--- src/rtl/jtag_led_pkg.sv ---
// rtl/jtag_led_pkg.sv - shared types and constants for the JTAG LED pattern engine
package jtag_led_pkg;

    localparam int NUM_LEDS = 4;

    localparam int CMD_OP_HI  = 7;
    localparam int CMD_OP_LO  = 6;
    localparam int CMD_IDX_HI = 5;
    localparam int CMD_IDX_LO = 4;
    localparam int CMD_ARG_HI = 3;
    localparam int CMD_ARG_LO = 0;

    typedef enum logic [1:0] {
        OP_SET_DUTY = 2'b00,
        OP_BLINK    = 2'b01,
        OP_ALL_OFF  = 2'b10,
        OP_RSVD     = 2'b11
    } opcode_e;

    typedef enum logic [1:0] {
        MODE_OFF   = 2'b00,
        MODE_PWM   = 2'b01,
        MODE_BLINK = 2'b10
    } mode_e;

    typedef enum logic {
        ST_IDLE  = 1'b0,
        ST_APPLY = 1'b1
    } state_e;

endpackage

--- src/rtl/jtag_led_ctrl_if.sv ---
// rtl/jtag_led_ctrl_if.sv - command handshake and LED/status bundle
interface jtag_led_ctrl_if;
    import jtag_led_pkg::*;

    logic                cmd_valid;
    logic                cmd_ready;
    logic [7:0]          cmd_data;
    logic [NUM_LEDS-1:0] led;
    logic [7:0]          status;

    modport master (
        output cmd_valid,
        output cmd_data,
        input  cmd_ready,
        input  led,
        input  status
    );

    modport slave (
        input  cmd_valid,
        input  cmd_data,
        output cmd_ready,
        output led,
        output status
    );
endinterface

--- src/rtl/jtag_led_channel.sv ---
// rtl/jtag_led_channel.sv - one LED channel: mode, duty, blink period/count/phase, registered on-state
module jtag_led_channel
    import jtag_led_pkg::*;
(
    input  logic       clk,
    input  logic       rst_n,
    input  logic [3:0] pwm_cnt,
    input  logic       blink_tick,
    input  logic       wr_en,
    input  mode_e      wr_mode,
    input  logic [3:0] wr_arg,
    output logic       lit,
    output logic       is_blink
);
    mode_e      mode_q, mode_d;
    logic [3:0] duty_q, duty_d;
    logic [3:0] period_q, period_d;
    logic [3:0] cnt_q, cnt_d;
    logic       phase_q, phase_d;
    logic       lit_q, lit_d;

    always_comb begin
        mode_d   = mode_q;
        duty_d   = duty_q;
        period_d = period_q;
        cnt_d    = cnt_q;
        phase_d  = phase_q;
        lit_d    = 1'b0;

        // A write always wins over a coincident blink tick
        if (wr_en) begin
            mode_d  = wr_mode;
            cnt_d   = 4'd0;
            phase_d = 1'b0;
            if (wr_mode == MODE_PWM)   duty_d   = wr_arg;
            if (wr_mode == MODE_BLINK) period_d = wr_arg;
        end else if (blink_tick && (mode_q == MODE_BLINK)) begin
            if (cnt_q == period_q) begin
                cnt_d   = 4'd0;
                phase_d = ~phase_q;
            end else begin
                cnt_d = cnt_q + 4'd1;
            end
        end

        case (mode_q)
            MODE_PWM:   lit_d = (duty_q == 4'hF) || (pwm_cnt < duty_q);
            MODE_BLINK: lit_d = phase_q;
            default:    lit_d = 1'b0;
        endcase
    end

    always_ff @(posedge clk) begin
        if (!rst_n) begin
            mode_q   <= MODE_OFF;
            duty_q   <= 4'd0;
            period_q <= 4'd0;
            cnt_q    <= 4'd0;
            phase_q  <= 1'b0;
            lit_q    <= 1'b0;
        end else begin
            mode_q   <= mode_d;
            duty_q   <= duty_d;
            period_q <= period_d;
            cnt_q    <= cnt_d;
            phase_q  <= phase_d;
            lit_q    <= lit_d;
        end
    end

    assign lit      = lit_q;
    assign is_blink = (mode_q == MODE_BLINK);
endmodule

--- src/rtl/jtag_led_ctrl.sv ---
// rtl/jtag_led_ctrl.sv - command FSM, prescalers and decode driving four LED channels
module jtag_led_ctrl
    import jtag_led_pkg::*;
#(
    parameter int PWM_DIV   = 64,
    parameter int BLINK_DIV = 1_000_000
) (
    input  logic            clk,
    input  logic            rst_n,
    jtag_led_ctrl_if.slave  bus
);
    localparam int PW = (PWM_DIV   > 1) ? $clog2(PWM_DIV)   : 1;
    localparam int BW = (BLINK_DIV > 1) ? $clog2(BLINK_DIV) : 1;

    state_e              state_q, state_d;
    logic                ready_q, ready_d;
    logic [7:0]          cmd_q, cmd_d;
    logic [PW-1:0]       pwm_presc_q, pwm_presc_d;
    logic [3:0]          pwm_cnt_q, pwm_cnt_d;
    logic [BW-1:0]       blink_presc_q, blink_presc_d;
    logic                pwm_step;
    logic                blink_tick;
    logic                accept;
    opcode_e             cmd_op;
    logic [1:0]          cmd_idx;
    logic [3:0]          cmd_arg;
    logic [NUM_LEDS-1:0] wr_en;
    mode_e               wr_mode;
    logic [NUM_LEDS-1:0] lit;
    logic [NUM_LEDS-1:0] is_blink;

    assign cmd_op  = opcode_e'(cmd_q[CMD_OP_HI:CMD_OP_LO]);
    assign cmd_idx = cmd_q[CMD_IDX_HI:CMD_IDX_LO];
    assign cmd_arg = cmd_q[CMD_ARG_HI:CMD_ARG_LO];
    assign accept  = bus.cmd_valid && ready_q;

    always_comb begin
        state_d = state_q;
        cmd_d   = cmd_q;
        wr_en   = '0;
        wr_mode = MODE_OFF;

        case (state_q)
            ST_IDLE: begin
                if (accept) begin
                    cmd_d   = bus.cmd_data;
                    state_d = ST_APPLY;
                end
            end
            ST_APPLY: begin
                state_d = ST_IDLE;
                case (cmd_op)
                    OP_SET_DUTY: begin
                        wr_en[cmd_idx] = 1'b1;
                        wr_mode        = MODE_PWM;
                    end
                    OP_BLINK: begin
                        wr_en[cmd_idx] = 1'b1;
                        wr_mode        = MODE_BLINK;
                    end
                    OP_ALL_OFF: wr_en = '1;
                    OP_RSVD:    wr_en = '0;
                endcase
            end
        endcase

        // Registered so ready stays low through reset and rises on the first released edge
        ready_d = (state_d == ST_IDLE);
    end

    always_comb begin
        pwm_step      = (pwm_presc_q == PW'(PWM_DIV - 1));
        pwm_presc_d   = pwm_step ? '0 : pwm_presc_q + PW'(1);
        pwm_cnt_d     = pwm_step ? pwm_cnt_q + 4'd1 : pwm_cnt_q;
        blink_tick    = (blink_presc_q == BW'(BLINK_DIV - 1));
        blink_presc_d = blink_tick ? '0 : blink_presc_q + BW'(1);
    end

    always_ff @(posedge clk) begin
        if (!rst_n) begin
            state_q       <= ST_IDLE;
            ready_q       <= 1'b0;
            cmd_q         <= 8'h00;
            pwm_presc_q   <= '0;
            pwm_cnt_q     <= 4'd0;
            blink_presc_q <= '0;
        end else begin
            state_q       <= state_d;
            ready_q       <= ready_d;
            cmd_q         <= cmd_d;
            pwm_presc_q   <= pwm_presc_d;
            pwm_cnt_q     <= pwm_cnt_d;
            blink_presc_q <= blink_presc_d;
        end
    end

    for (genvar i = 0; i < NUM_LEDS; i++) begin : g_ch
        jtag_led_channel u_ch (
            .clk        (clk),
            .rst_n      (rst_n),
            .pwm_cnt    (pwm_cnt_q),
            .blink_tick (blink_tick),
            .wr_en      (wr_en[i]),
            .wr_mode    (wr_mode),
            .wr_arg     (cmd_arg),
            .lit        (lit[i]),
            .is_blink   (is_blink[i])
        );
    end

    assign bus.cmd_ready = ready_q;
    assign bus.led       = ~lit;
    assign bus.status    = {is_blink, lit};
endmodule

--- src/flat_wrapper.sv ---
// flat-port wrapper written by rule: the top's interface ports become plain ports
module jtag_led_ctrl_flat import jtag_led_pkg::*;
#(
    parameter int PWM_DIV   = 64,
    parameter int BLINK_DIV = 1_000_000
)
  (clk, rst_n, bus_cmd_valid, bus_cmd_data, bus_cmd_ready, bus_led, bus_status);
  jtag_led_ctrl_if bus_i ();
  input  logic clk;
  input  logic rst_n;
  input wire logic [$bits(bus_i.cmd_valid)-1:0] bus_cmd_valid;
  input wire logic [$bits(bus_i.cmd_data)-1:0] bus_cmd_data;
  output wire logic [$bits(bus_i.cmd_ready)-1:0] bus_cmd_ready;
  output wire logic [$bits(bus_i.led)-1:0] bus_led;
  output wire logic [$bits(bus_i.status)-1:0] bus_status;
  assign bus_i.cmd_valid = bus_cmd_valid;
  assign bus_i.cmd_data = bus_cmd_data;
  assign bus_cmd_ready = bus_i.cmd_ready;
  assign bus_led = bus_i.led;
  assign bus_status = bus_i.status;
  jtag_led_ctrl #(.PWM_DIV(PWM_DIV), .BLINK_DIV(BLINK_DIV)) u_core (.clk(clk), .rst_n(rst_n), .bus(bus_i));
endmodule
--- config.mk ---
export PLATFORM = ihp-sg13g2
export DESIGN_NAME = jtag_led_ctrl_flat
export DESIGN_NICKNAME = d
export VERILOG_FILES = /design/src/rtl/jtag_led_pkg.sv /design/src/rtl/jtag_led_ctrl_if.sv /design/src/rtl/jtag_led_channel.sv /design/src/rtl/jtag_led_ctrl.sv /design/src/flat_wrapper.sv
export SDC_FILE = /design/constraint.sdc
export NUM_CORES = 1
export LEC_CHECK = 0
export ABC_AREA = 1
export BUFFER_PORTS_ARGS = -buffer_cell sg13g2_buf_2
export CAP_MARGIN = 5
export CORE_ASPECT_RATIO = 1.5
export CORE_MARGIN = 20
export CORE_UTILIZATION = 35
export DETAILED_ROUTE_END_ITERATION = 8
export HOLD_SLACK_MARGIN = 0.05
export SYNTH_ARGS = -nofsm -noshare
export SYNTH_HDL_FRONTEND = slang
export SYNTH_SLANG_ARGS = --single-unit
--- constraint.sdc ---
create_clock -name clk -period 1.6 [get_ports clk]
set_input_delay 0.08 -clock clk [delete_from_list [all_inputs] [get_ports clk]]
set_output_delay 0.08 -clock clk [all_outputs]
set_load 0.005 [all_outputs]
# == Yosys cells after proc, flatten, opt, wreduce, memory -nomap -nowiden ==
# Index checks and enable logic that the tools add are counted.
# word_totals
elab_cells,121
out_inout_bits,13
register_bits,104
# classes
n_bitwise,8
mux,16
n_reduce_logical,31
order_cmp,6
eq_ne,23
addsub,7
# ops
cell,n
$reduce_and A2 Y1,13
$add A20 B1 Y20 const B,1
$add A4 B1 Y4 const B,5
$eq A20 B20 Y1 const B,1
$mux W4,5
$eq A4 B4 Y1,4
$eq A4 B4 Y1 const B,4
$lt A4 B4 Y1,4
$eq A2 B2 Y1 const B,7
$reduce_or A2 Y1,7
$eq A2 B1 Y1 const B,6
$pmux W4 S3,1
$pmux W1 S2,5
$not A1 Y1,7
$add A6 B1 Y6 const B,1
$eq A6 B6 Y1 const B,1
$logic_and A1 B1 Y1,6
$logic_or A1 B1 Y1,4
$not A4 Y4,1
$pmux W2 S2,1
$lt A2 B3 Y1 const B,1
$demux W1 S2,1
$ge A2 B1 Y1 const B,1
$logic_not A2 Y1,1
other kinds (2),3

# == Longest topological paths before layout ==
# Gate-level depths: netlist of the first run.
# logic_depth
ltp_word,7
mapped_depth,14

# == Cells and area by module ==
# From an unflattened synthesis of the first run, not the netlist that was laid out.
# hier_totals
cells_unflattened,620
hier_area_um2,9496.6
# by_module_without_submodules
module,cells_each,area_each_um2,n_inst
jtag_led_channel at u_core.g_ch[0].u_ch ...,103,1554.9,3
jtag_led_ctrl,209,3278.6,1
jtag_led_channel at u_core.g_ch[1].u_ch,102,1553.1,1

# == Worst setup path before layout of the first run ==
# OpenSTA, ideal clock, no wires.
# synth_timing
kind,reg-to-reg
startpoint,register u_core.blink_presc_q[0]
endpoint,register u_core.blink_presc_q[19]
arrival_ns,1.436
period_less_slack_ns,1.555
setup_slack_ns,0.045
path_stages_with_launch,12
required_ns,1.481
path_cell_list,dfrbpq_1 > nand2_2 > nor3_2 > nand4_1 > nor3_2 > nand3_1 > nor3_2 > nand3_1 > nor3_2 > nand2_2 > nand2b_2 > nor2b_2
# synth_between
elab_chain_cells,2
# synth_rtl
item,line_no,rtl
"start, declared",jtag_led_ctrl.sv:20,"logic [BW-1:0] blink_presc_q, blink_presc_d;"
"start signal, assigned",jtag_led_ctrl.sv:93,blink_presc_q <= blink_presc_d;
"parallel branches: the longest is 2 deep, another holds $add A20 B1 Y20",--,
# Parallel ways; which one is timed is not known.
# A chain may end at the register's enable or synchronous reset.

# == Worst setup path after layout of the first run ==
# layout_timing
startpoint,register u_core.blink_presc_q[0]
endpoint,register u_core.blink_presc_q[17]
# Same word-level chain as after synthesis.

==> results of run 1 <==
through the flow:
step | area [sq um] | setup TNS, ns | instances | setup WS (ns) | total power [mW]
3_3_place_gp | 9890 | 0 | 696 | 0.0955 | 3.74
3_5_place_dp | 9890 | 0 | 696 | 0.00328 | 3.74
5_1_grt | 11100 | -0.934 | 751 | -0.190 | 6.13
4_1_cts | 10800 | 0 | 729 | 0.0196 | 6.02
2_1_floorplan | 9630 | 0 | 665 | 0.0447 | 3.69
6_report | 11100 | -0.0426 | 751 | -0.0342 | 5.97
worst min path at each step:
stage	end	slack, ns	from	depth (start not counted)
after floorplan	u_core.cmd_q[0]$_SDFFE_PN0P_	0.18	bus_cmd_data[0]	2
after global placement	u_core.cmd_q[4]$_SDFFE_PN0P_	0.25	bus_cmd_data[4]	3
after detailed placement	u_core.cmd_q[1]$_SDFFE_PN0P_	0.25	bus_cmd_data[1]	3
after CTS	u_core.cmd_q[3]$_SDFFE_PN0P_	0.07	bus_cmd_valid	5
after global routing	u_core.cmd_q[2]$_SDFFE_PN0P_	0.08	bus_cmd_valid	5
final	u_core.cmd_q[2]$_SDFFE_PN0P_	0.09	bus_cmd_valid	5
power by group through the flow:
stage / sequential [mW] / clock, mW / combinational [mW]
5_1_grt: 3.57 / 2.39 / 0.177
2_1_floorplan: 3.60 / 0 / 0.0984
3_5_place_dp: 3.60 / 0 / 0.138
4_1_cts: 3.57 / 2.30 / 0.151
3_3_place_gp: 3.60 / 0 / 0.135
6_report: 3.57 / 2.25 / 0.155
timing repair:
item | 4_1_cts | 5_1_grt
setup buffers | 0 | 22
pin swaps | 0 | 9
resized for setup | 1 | 17
endpoints found under the hold margin | 8 | 0
hold buffers | 8 | 0
endpoints found under the setup margin | 1 | 16
worst max-delay path: stages (launching register included):
cell      delay (ns)
dfrbpq_2        0.19
nand2_2         0.06
nor3_2          0.13
nand4_1         0.18
nor3_2          0.12
nand3_1         0.15
nor3_2          0.12
nand3_1         0.13
buf_2           0.12
nor2_2          0.08
and2_1          0.11
nor2_1          0.04
nor3_1          0.07
cell type report:
class | count | area [sq um] | share of cell area
Clock inverter | 8 | 43.5 | 0.00394
Clock buffer | 17 | 749 | 0.0678
Tie cell | 104 | 755 | 0.0683
Sequential cell | 104 | 5100 | 0.461
Multi-Input combinational cell | 343 | 3160 | 0.286
Timing Repair Buffer | 86 | 758 | 0.0686
Inverter | 89 | 490 | 0.0443
cell families after synthesis:
logic type / count (synthesis)
xor+xnor: 17
compound gates: 123
flops: 104
other cells: 1
simple gates: 203
buf+inv: 114
synth_stat cells:
cell type and number:
a21oi_1 50, a221oi_1 1, a22oi_1 8, and2_1 4, and3_1 4, buf_1 25, dfrbpq_1 104, inv_1 89
nand2_1 58, nand2_2 2, nand2b_1 3, nand2b_2 1, nand3_1 11, nand3b_1 3, nand4_1 3, nor2_1 52
nor2_2 1, nor2b_1 8, nor2b_2 1, nor3_1 43, nor3_2 4, nor4_1 4, o21ai_1 64, or4_1 1
tiehi 1, xnor2_1 3, xor2_1 14
registers in the layout, summed over array words and instances, names as in the netlist:
name,flops
u_core.g_ch.u_ch.lit,4
u_core.pwm_cnt_q,4
u_core.bus.cmd_ready,1
u_core.cmd_q,8
u_core.g_ch.u_ch.mode_q,8
u_core.g_ch.u_ch.duty_q,16
u_core.g_ch.u_ch.period_q,16
u_core.g_ch.u_ch.phase_q,4
u_core.state_q,1
u_core.blink_presc_q,20
u_core.pwm_presc_q,6
u_core.g_ch.u_ch.cnt_q,16
routing by layer:
| layer | vias to the layer above | routed length [um] |
|---|---|---|
| Metal5 | - | 0 |
| Metal4 | 0 | 391 |
| Metal3 | 59 | 5510 |
| Metal2 | 1633 | 8230 |
| Metal1 | 2183 | - |
==> flow_summary.json, run 1 <==
{
  "finalCritPeriodShare": 1.02,
  "mostFrequentLayoutCell": "tiehi",
  "grt_max_degree": 17,
  "drv_fanout": 1,
  "violations": "fanout limit, setup timing",
  "period_minus_slack_ns": 1.63,
  "yosys_warnings": 1,
  "syn_area_sq_um": 8880,
  "hold_path.class": "in2reg",
  "cts_buffer_depth": 2,
  "wl_um": 14100,
  "synth-seq-cells": 104,
  "antenna_found_initial": 0,
  "synthSimpleGateAreaFrac": 0.195,
  "end_kind": "register",
  "startpoint": "u_core.blink_presc_q[0]$_SDFF_PP0_",
  "utilization": 0.451,
  "r2r-start": "u_core.blink_presc_q[0]$_SDFF_PP0_",
  "synthTopCellsByArea": "dfrbpq_1, o21ai_1, inv_1",
  "hold_viol": 0,
  "timing.rr.end": "u_core.blink_presc_q[17]$_SDFF_PP0_",
  "clkTransAtPathRegs_ns": 0.03,
  "crit_path_end": "u_core.blink_presc_q[17]$_SDFF_PP0_",
  "drc_errors": 0,
  "peakVddDrop_mv": 9.28,
  "rsz0062_at_grt": "yes",
  "maxSlewViolCount": 0,
  "first_pass_iters": 4,
  "wire_per_inst_um": 18.8,
  "metal2_usage": 0.134,
  "synthCells": 562,
  "ff2ff_setup_slack_ns": -0.03,
  "slew_headroom": 0.823,
  "avgSynthCellArea_sq_um": 15.8,
  "dpl.hpwl_um": 10700,
  "seq_power_share": 0.598,
  "muxShareOfSynthArea": 0,
  "grt_pass1_vias": 3845,
  "top_usage_layer": "Metal2",
  "num_io_pins": 24,
  "num_rows": 50,
  "cap_violations": 0,
  "skew_ns": 0.00356,
  "grt_pass1_wl_um": 22700,
  "dr.first_iter.drc_count": 183,
  "vias": 3875,
  "use_metal3": 0.0713,
  "cp_data_arrival_time_ns": 1.80,
  "crit_path_start_kind": "register",
  "final_cell_mix": "tiehi, dfrbpq_1, inv_1",
  "place_congestion": 0.480,
  "cts_max_level": 4,
  "drtAntennaViolNets": 0,
  "cts_buffers": 17,
  "netlist.area_leader.share": 0.574,
  "pwr-share-clk": 0.376,
  "die_h_um": 235,
  "synthXorXnorAreaFrac": 0.0278,
  "core-area_sq_um": 24500,
  "drive_gt1_frac": 0.0919,
  "nWellTaps": 0,
  "cts_tree": "built",
  "ys_seq_area_frac": 0.574,
  "fin_nets": 756,
  "fillers": 1491,
  "power.switching_uw": 852,
  "syn2layout_area_growth_pct": 24.5,
  "internal_power_mw": 5.12,
  "p_leak_nw": 887,
  "hold_ws_ns": 0.0865,
  "synth_comb_area_leader": "simple AND/OR/NAND/NOR gates",
  "start_util": 0.363,
  "fmax_ghz": 0.612,
  "p_per_area_nw_per_um2": 540,
  "die_w_um": 170,
  "r2r_cells": 12,
  "grtUsagemetal4": 0.000456,
  "synth.largest_area_cell": "dfrbpq_1",
  "via_per_inst": 5.16,
  "setup_violations": 2,
  "die-area_sq_um": 40000,
  "diodes": 0,
  "synth_cell_type_count": 27,
  "critical_path_class": "reg2reg",
  "synth_compound_area_frac": 0.128,
  "switching_share": 0.143,
  "p_comb_frac": 0.026,
  "tightest_slew_ns": 0.445,
  "crit_required_ns": 1.77,
  "clkSinkCount": 104,
  "io_buffers": 23,
  "status": "complete, but fails checks",
  "grt.total_usage": 0.0496,
  "grt-ovfl-total": 0,
  "cts-root-buf": "buf_8",
  "timing.final.ws_setup_ns": -0.0342,
  "clkLatencyLatePin_ns": 0.30,
  "critPathMaxFanout": 3
}
(Power assumes the default switching activity.)
==> run 2: changes to the inputs <==
Settings changed: SKIP_CTS_REPAIR_TIMING set to 1.
==> run 2 against run 1 <==
Compared with the run above:
- the run still ends with fanout limit, setup timing unresolved
- via count rose by 0.67%
- routed wire length increased by 0.97%
- non-clock buffer count increased by 1
- first-iteration DRC count decreased by 20%
- clock skew about the same
- worst setup slack lost 0.019 ns
==> flow_summary.json, run 2 (synthesis results as in run 1) <==
{
  "dr.first_iter.drc_count": 147,
  "clkLatencyLatePin_ns": 0.30,
  "grt.total_usage": 0.0496,
  "io_buffers": 23,
  "timing.final.ws_setup_ns": -0.0528,
  "seqCellArea_sq_um": 5100,
  "die_w_um": 170,
  "critical_path_class": "reg2reg",
  "die-area_sq_um": 40000,
  "fin_tns_setup_ns": -0.0818,
  "maxSlewViolCount": 0,
  "drtAntennaViolNets": 0,
  "status": "complete, but fails checks",
  "final_cell_mix": "tiehi, dfrbpq_1, inv_1",
  "hold_path.class": "in2reg",
  "cts_buffers": 17,
  "slew_headroom": 0.822,
  "fmax_ghz": 0.605,
  "via_per_inst": 5.19,
  "hold_viol": 0,
  "setup_violations": 2,
  "peakVddDrop_mv": 9.31,
  "cpPeakStageDelay_ns": 0.19,
  "end_kind": "register",
  "rsz0062_at_grt": "yes",
  "ff2ff_setup_slack_ns": -0.05,
  "tightest_slew_ns": 0.447,
  "cts-root-buf": "buf_8",
  "cts_buffer_depth": 2,
  "fin_area_sq_um": 11100,
  "p_leak_nw": 885,
  "syn2layout_area_growth_pct": 24.7,
  "drc_errors": 0,
  "largest_register": "u_core.blink_presc_q",
  "grt_pass1_wl_um": 22600,
  "drv_fanout": 1,
  "grt_pass1_vias": 3824,
  "skew_ns": 0.00363,
  "cap_violations": 0,
  "nWellTaps": 0,
  "cts_max_level": 4,
  "critPathMaxFanout": 3,
  "dpl_cell_area_sq_um": 9890,
  "fin_nets": 757,
  "fillers": 1494,
  "drive_gt1_frac": 0.0944,
  "cp_data_arrival_time_ns": 1.82,
  "utilization": 0.452,
  "wl_um": 14300,
  "multi_input_area_sq_um": 3170,
  "slowest_stage": "dfrbpq_2",
  "crit_required_ns": 1.77,
  "finalCritPeriodShare": 1.03,
  "die_h_um": 235,
  "grt-ovfl-total": 0,
  "num_rows": 50,
  "violations": "fanout limit, setup timing",
  "diodes": 0,
  "path_cells": "nand2_2 -> nor3_2 -> nand4_1 -> nor3_2 -> nand3_1 -> nor3_2 -> nand3_1 -> buf_2 -> nor2_2 -> and2_1 -> nor2_2 -> nor3_2",
  "antenna_found_initial": 0,
  "clkTransAtPathRegs_ns": 0.03,
  "first_pass_iters": 4,
  "grt_max_degree": 17,
  "cts_tree": "built",
  "clkSinkCount": 104,
  "largest_reg_flops": 20,
  "crit_path_start_kind": "register",
  "p_per_area_nw_per_um2": 540,
  "period_minus_slack_ns": 1.65,
  "wire_per_inst_um": 19.0,
  "num_io_pins": 24,
  "core-area_sq_um": 24500,
  "mostFrequentLayoutCell": "tiehi",
  "cp_common_cell": "nor3_2",
  "start_util": 0.363,
  "vias": 3901,
  "place_congestion": 0.480,
  "dpl.hpwl_um": 10700
}
## run 2: cell types whose count changed in the layout (fill, tap and decap cells not counted)
cell,before,now
buf_1,52,53
nor3_2,5,6
nor2_1,50,49
nor3_1,42,41
nor2_2,3,4
## run 2: stage by stage
step	hold slack, ns	worst slack, ns	power (mW)	instances
final	0.0854	-0.0528	5.97	752
after global routing	0.0769	-0.193	6.13	752
after CTS	-0.0630	-0.00731	6.01	721
after detailed placement	0.252	0.00328	3.74	696
after global placement	0.251	0.0955	3.74	696
after floorplan	0.179	0.0447	3.69	665
## run 2: metal layers
metal   global-route usage  routed length (um)
Metal4            0.000456                 342
Metal2               0.134                8400
Metal3              0.0716                5520
Metal5                   0                   0
## run 2: final timing paths
check / start / endpoint / cells past startpoint
hold reg to reg: u_core.pwm_presc_q[0]$_SDFF_PP0_ / u_core.pwm_presc_q[0]$_SDFF_PP0_ / 1
setup / recovery: u_core.blink_presc_q[0]$_SDFF_PP0_ / u_core.blink_presc_q[17]$_SDFF_PP0_ / 12
setup reg to reg: u_core.blink_presc_q[0]$_SDFF_PP0_ / u_core.blink_presc_q[17]$_SDFF_PP0_ / 12
hold / removal: bus_cmd_valid / u_core.cmd_q[2]$_SDFFE_PN0P_ / 5
## run 2: worst max-delay path, delay by kind of cell (launching register included)
kind / cells / cell delay (ns)
flops: 1 / 0.19
simple gates: 11 / 1.21
buf+inv: 1 / 0.12
## run 2: area by class of cell
| cell class | count | share of cell area |
|---|---|---|
| Multi-Input combinational cell | 343 | 0.286 |
| Tie cell | 104 | 0.0682 |
| Clock inverter | 8 | 0.00393 |
| Clock buffer | 17 | 0.0677 |
| Sequential cell | 104 | 0.461 |
| Timing Repair Buffer | 87 | 0.0692 |
| Inverter | 89 | 0.0443 |
## run 2: power by group
group | switching [mW] | internal [mW]
Combinational | 0.107 | 0.0484
Clock | 0.738 | 1.51
Sequential | 0.0107 | 3.56
==> run 3: changes to the inputs <==
Settings changed: REMOVE_ABC_BUFFERS set to 1, SYNTH_HIERARCHICAL set to 1.
==> run 3 against run 2 <==
Compared with the run above:
- total power is essentially flat
- largest power group unchanged
- highest routed layer unchanged
- cell area grew 4.9%
- register-to-register slack gained 0.05 ns
- global-route usage shrank 0.18 points
- the flow still finishes with violations (fanout limit, setup timing)
==> flow_summary.json, run 3 <==
{
  "cp_common_cell": "nor3_2",
  "fin_area_sq_um": 11600,
  "netlist.area_leader.share": 0.536,
  "crit_required_ns": 1.78,
  "io_buffers": 23,
  "status": "complete, but fails checks",
  "timing.final.ws_setup_ns": -0.00567,
  "via_per_inst": 4.93,
  "cts-root-buf": "buf_8",
  "dpl.hpwl_um": 10700,
  "tightest_slew_ns": 0.332,
  "die-area_sq_um": 42200,
  "cp_data_arrival_time_ns": 1.78,
  "hold_path.class": "in2reg",
  "hold_viol": 0,
  "core-area_sq_um": 26300,
  "p_comb_frac": 0.025,
  "route.metal3.wl_um": 5170,
  "cpPeakStageDelay_ns": 0.19,
  "clkSinkCount": 104,
  "slowest_stage": "dfrbpq_2",
  "dr.first_iter.drc_count": 151,
  "synth_common_cells": "dfrbpq_1, inv_1, nand2_1",
  "crit_path_start_kind": "register",
  "worstHoldPathCells": 3,
  "vias": 3968,
  "cp_num_buf_inv": 0,
  "path_depth": 11,
  "die_h_um": 242,
  "fin_nets": 810,
  "internal_power_mw": 5.10,
  "dpl_cell_area_sq_um": 10600,
  "drc_errors": 0,
  "clkLatencyLatePin_ns": 0.30,
  "critPathTopFamily": "simple AND/OR/NAND/NOR gates",
  "skew_ns": 0.00506,
  "first_pass_iters": 6,
  "peakVddDrop_mv": 25.0,
  "setup_violations": 2,
  "slew_headroom": 0.867,
  "drv_fanout": 1,
  "routedLengthmetal2_um": 8750,
  "path_cells": "nand2_2 -> nor3_2 -> nand4_1 -> nor3_2 -> nand3_1 -> nor3_2 -> nand3_1 -> nor3_2 -> nand2_2 -> nand2b_2 -> nor2b_2",
  "place_congestion": 0.481,
  "critical_path_class": "reg2reg",
  "grt-ovfl-total": 0,
  "synthTopCellsByArea": "dfrbpq_1, nand2_1, a21oi_1",
  "finalCritPeriodShare": 1.00,
  "clkTransAtPathRegs_ns": 0.03,
  "synth.largest_area_cell": "dfrbpq_1",
  "synth_cell_type_count": 25,
  "fin_tns_setup_ns": -0.00912,
  "syn2layout_area_growth_pct": 22.2,
  "p_total_mw": 5.97,
  "grt_max_degree": 17,
  "ys_seq_area_frac": 0.536,
  "cts_tree": "built",
  "fmax_ghz": 0.623,
  "critPathMaxFanout": 5,
  "grt.total_usage": 0.0478,
  "mostFrequentLayoutCell": "tiehi",
  "wl_metal4_um": 298,
  "num_io_pins": 24,
  "avgSynthCellArea_sq_um": 15.3,
  "drtAntennaViolNets": 0,
  "p_leak_nw": 965,
  "grt_pass1_wl_um": 23200,
  "nWellTaps": 0,
  "cts_max_level": 4,
  "start_util": 0.361,
  "period_minus_slack_ns": 1.61,
  "cap_violations": 0,
  "seq_power_share": 0.596,
  "cts_buffers": 17,
  "largest_register": "u_core/blink_presc_q",
  "synthCells": 620,
  "p_per_area_nw_per_um2": 514,
  "final_cell_mix": "tiehi, dfrbpq_1, inv_1",
  "die_w_um": 174,
  "antenna_found_initial": 0,
  "r2r_cells": 11,
  "num_rows": 52,
  "rsz0062_at_grt": "yes",
  "synth-seq-cells": 104,
  "drive_gt1_frac": 0.109,
  "synth.most_common_cell": "dfrbpq_1",
  "syn_area_sq_um": 9500,
  "cts_buffer_depth": 2,
  "maxSlewViolCount": 0,
  "grt_pass1_vias": 3894,
  "ys.flop_type": "dfrbpq_1",
  "pwr-share-clk": 0.380,
  "violations": "fanout limit, setup timing",
  "wire_per_inst_um": 17.7,
  "yosys_warnings": 8,
  "power.switching_uw": 866,
  "switching_share": 0.145,
  "end_kind": "register",
  "wl_um": 14200,
  "largest_reg_flops": 20,
  "diodes": 0
}
==> run 3: cell type report <==
class / instances / area (sq um)
clock buffers: 17 / 749
clock inverters: 8 / 43.5
fillers: 1619 / 14700
inverters: 96 / 546
multi-input cells: 402 / 3750
flip-flops and latches: 104 / 5100
tie cells: 104 / 755
repair buffers: 74 / 664
==> run 3: stage by stage <==
step	std cells	utilization	setup WS, ns	hold WS, ns
6_report	805	0.441	-0.00567	0.0404
5_1_grt	805	0.441	-0.118	0.0704
4_1_cts	788	0.432	0.0248	-0.0764
3_5_place_dp	763	0.402	0.0353	0.247
3_3_place_gp	763	0.402	0.0674	0.247
2_1_floorplan	706	-	0.0473	0.167
==> run 3: worst paths after layout <==
path	from	end	slack, ns
setup / recovery	u_core/blink_presc_q[1]$_SDFF_PP0_	u_core/blink_presc_q[19]$_SDFF_PP0_	-0.006
hold / removal	rst_n	u_core/g_ch[2].u_ch/mode_q[1]$_SDFFE_PN0P_	0.04
setup reg to reg	u_core/blink_presc_q[1]$_SDFF_PP0_	u_core/blink_presc_q[19]$_SDFF_PP0_	-0.006
hold reg to reg	u_core/blink_presc_q[0]$_SDFF_PP0_	u_core/blink_presc_q[0]$_SDFF_PP0_	0.26
==> run 3: worst min-delay path: cells and delay by family <==
family          cells  cell delay (ns)
buf+inv             1             0.10
simple gates        1             0.07
compound gates      1             0.05
==> run 3: per-layer routing <==
layer	global-route usage	up-vias	part of all wire
Metal1	-	2325	-
Metal2	0.134	1599	0.62
Metal3	0.0659	44	0.36
Metal4	0	0	0.021
Metal5	0	-	0
==> run 3: kinds of logic after synthesis <==
family,Yosys count,synth area share
AO/OA/AOI/OAI,111,0.106
XOR/XNOR,33,0.0504
buffers and inverters,109,0.0673
flip-flops,104,0.536
other,5,0.00382
AND/OR/NAND/NOR,258,0.236
==> run 3: power groups by stage <==
stage | logic, mW | clock network, mW | registers, mW
after detailed placement | 0.132 | 0 | 3.59
after floorplan | 0.0754 | 0 | 3.59
final | 0.147 | 2.27 | 3.56
after CTS | 0.132 | 2.32 | 3.55
after global placement | 0.130 | 0 | 3.59
after global routing | 0.170 | 2.42 | 3.56
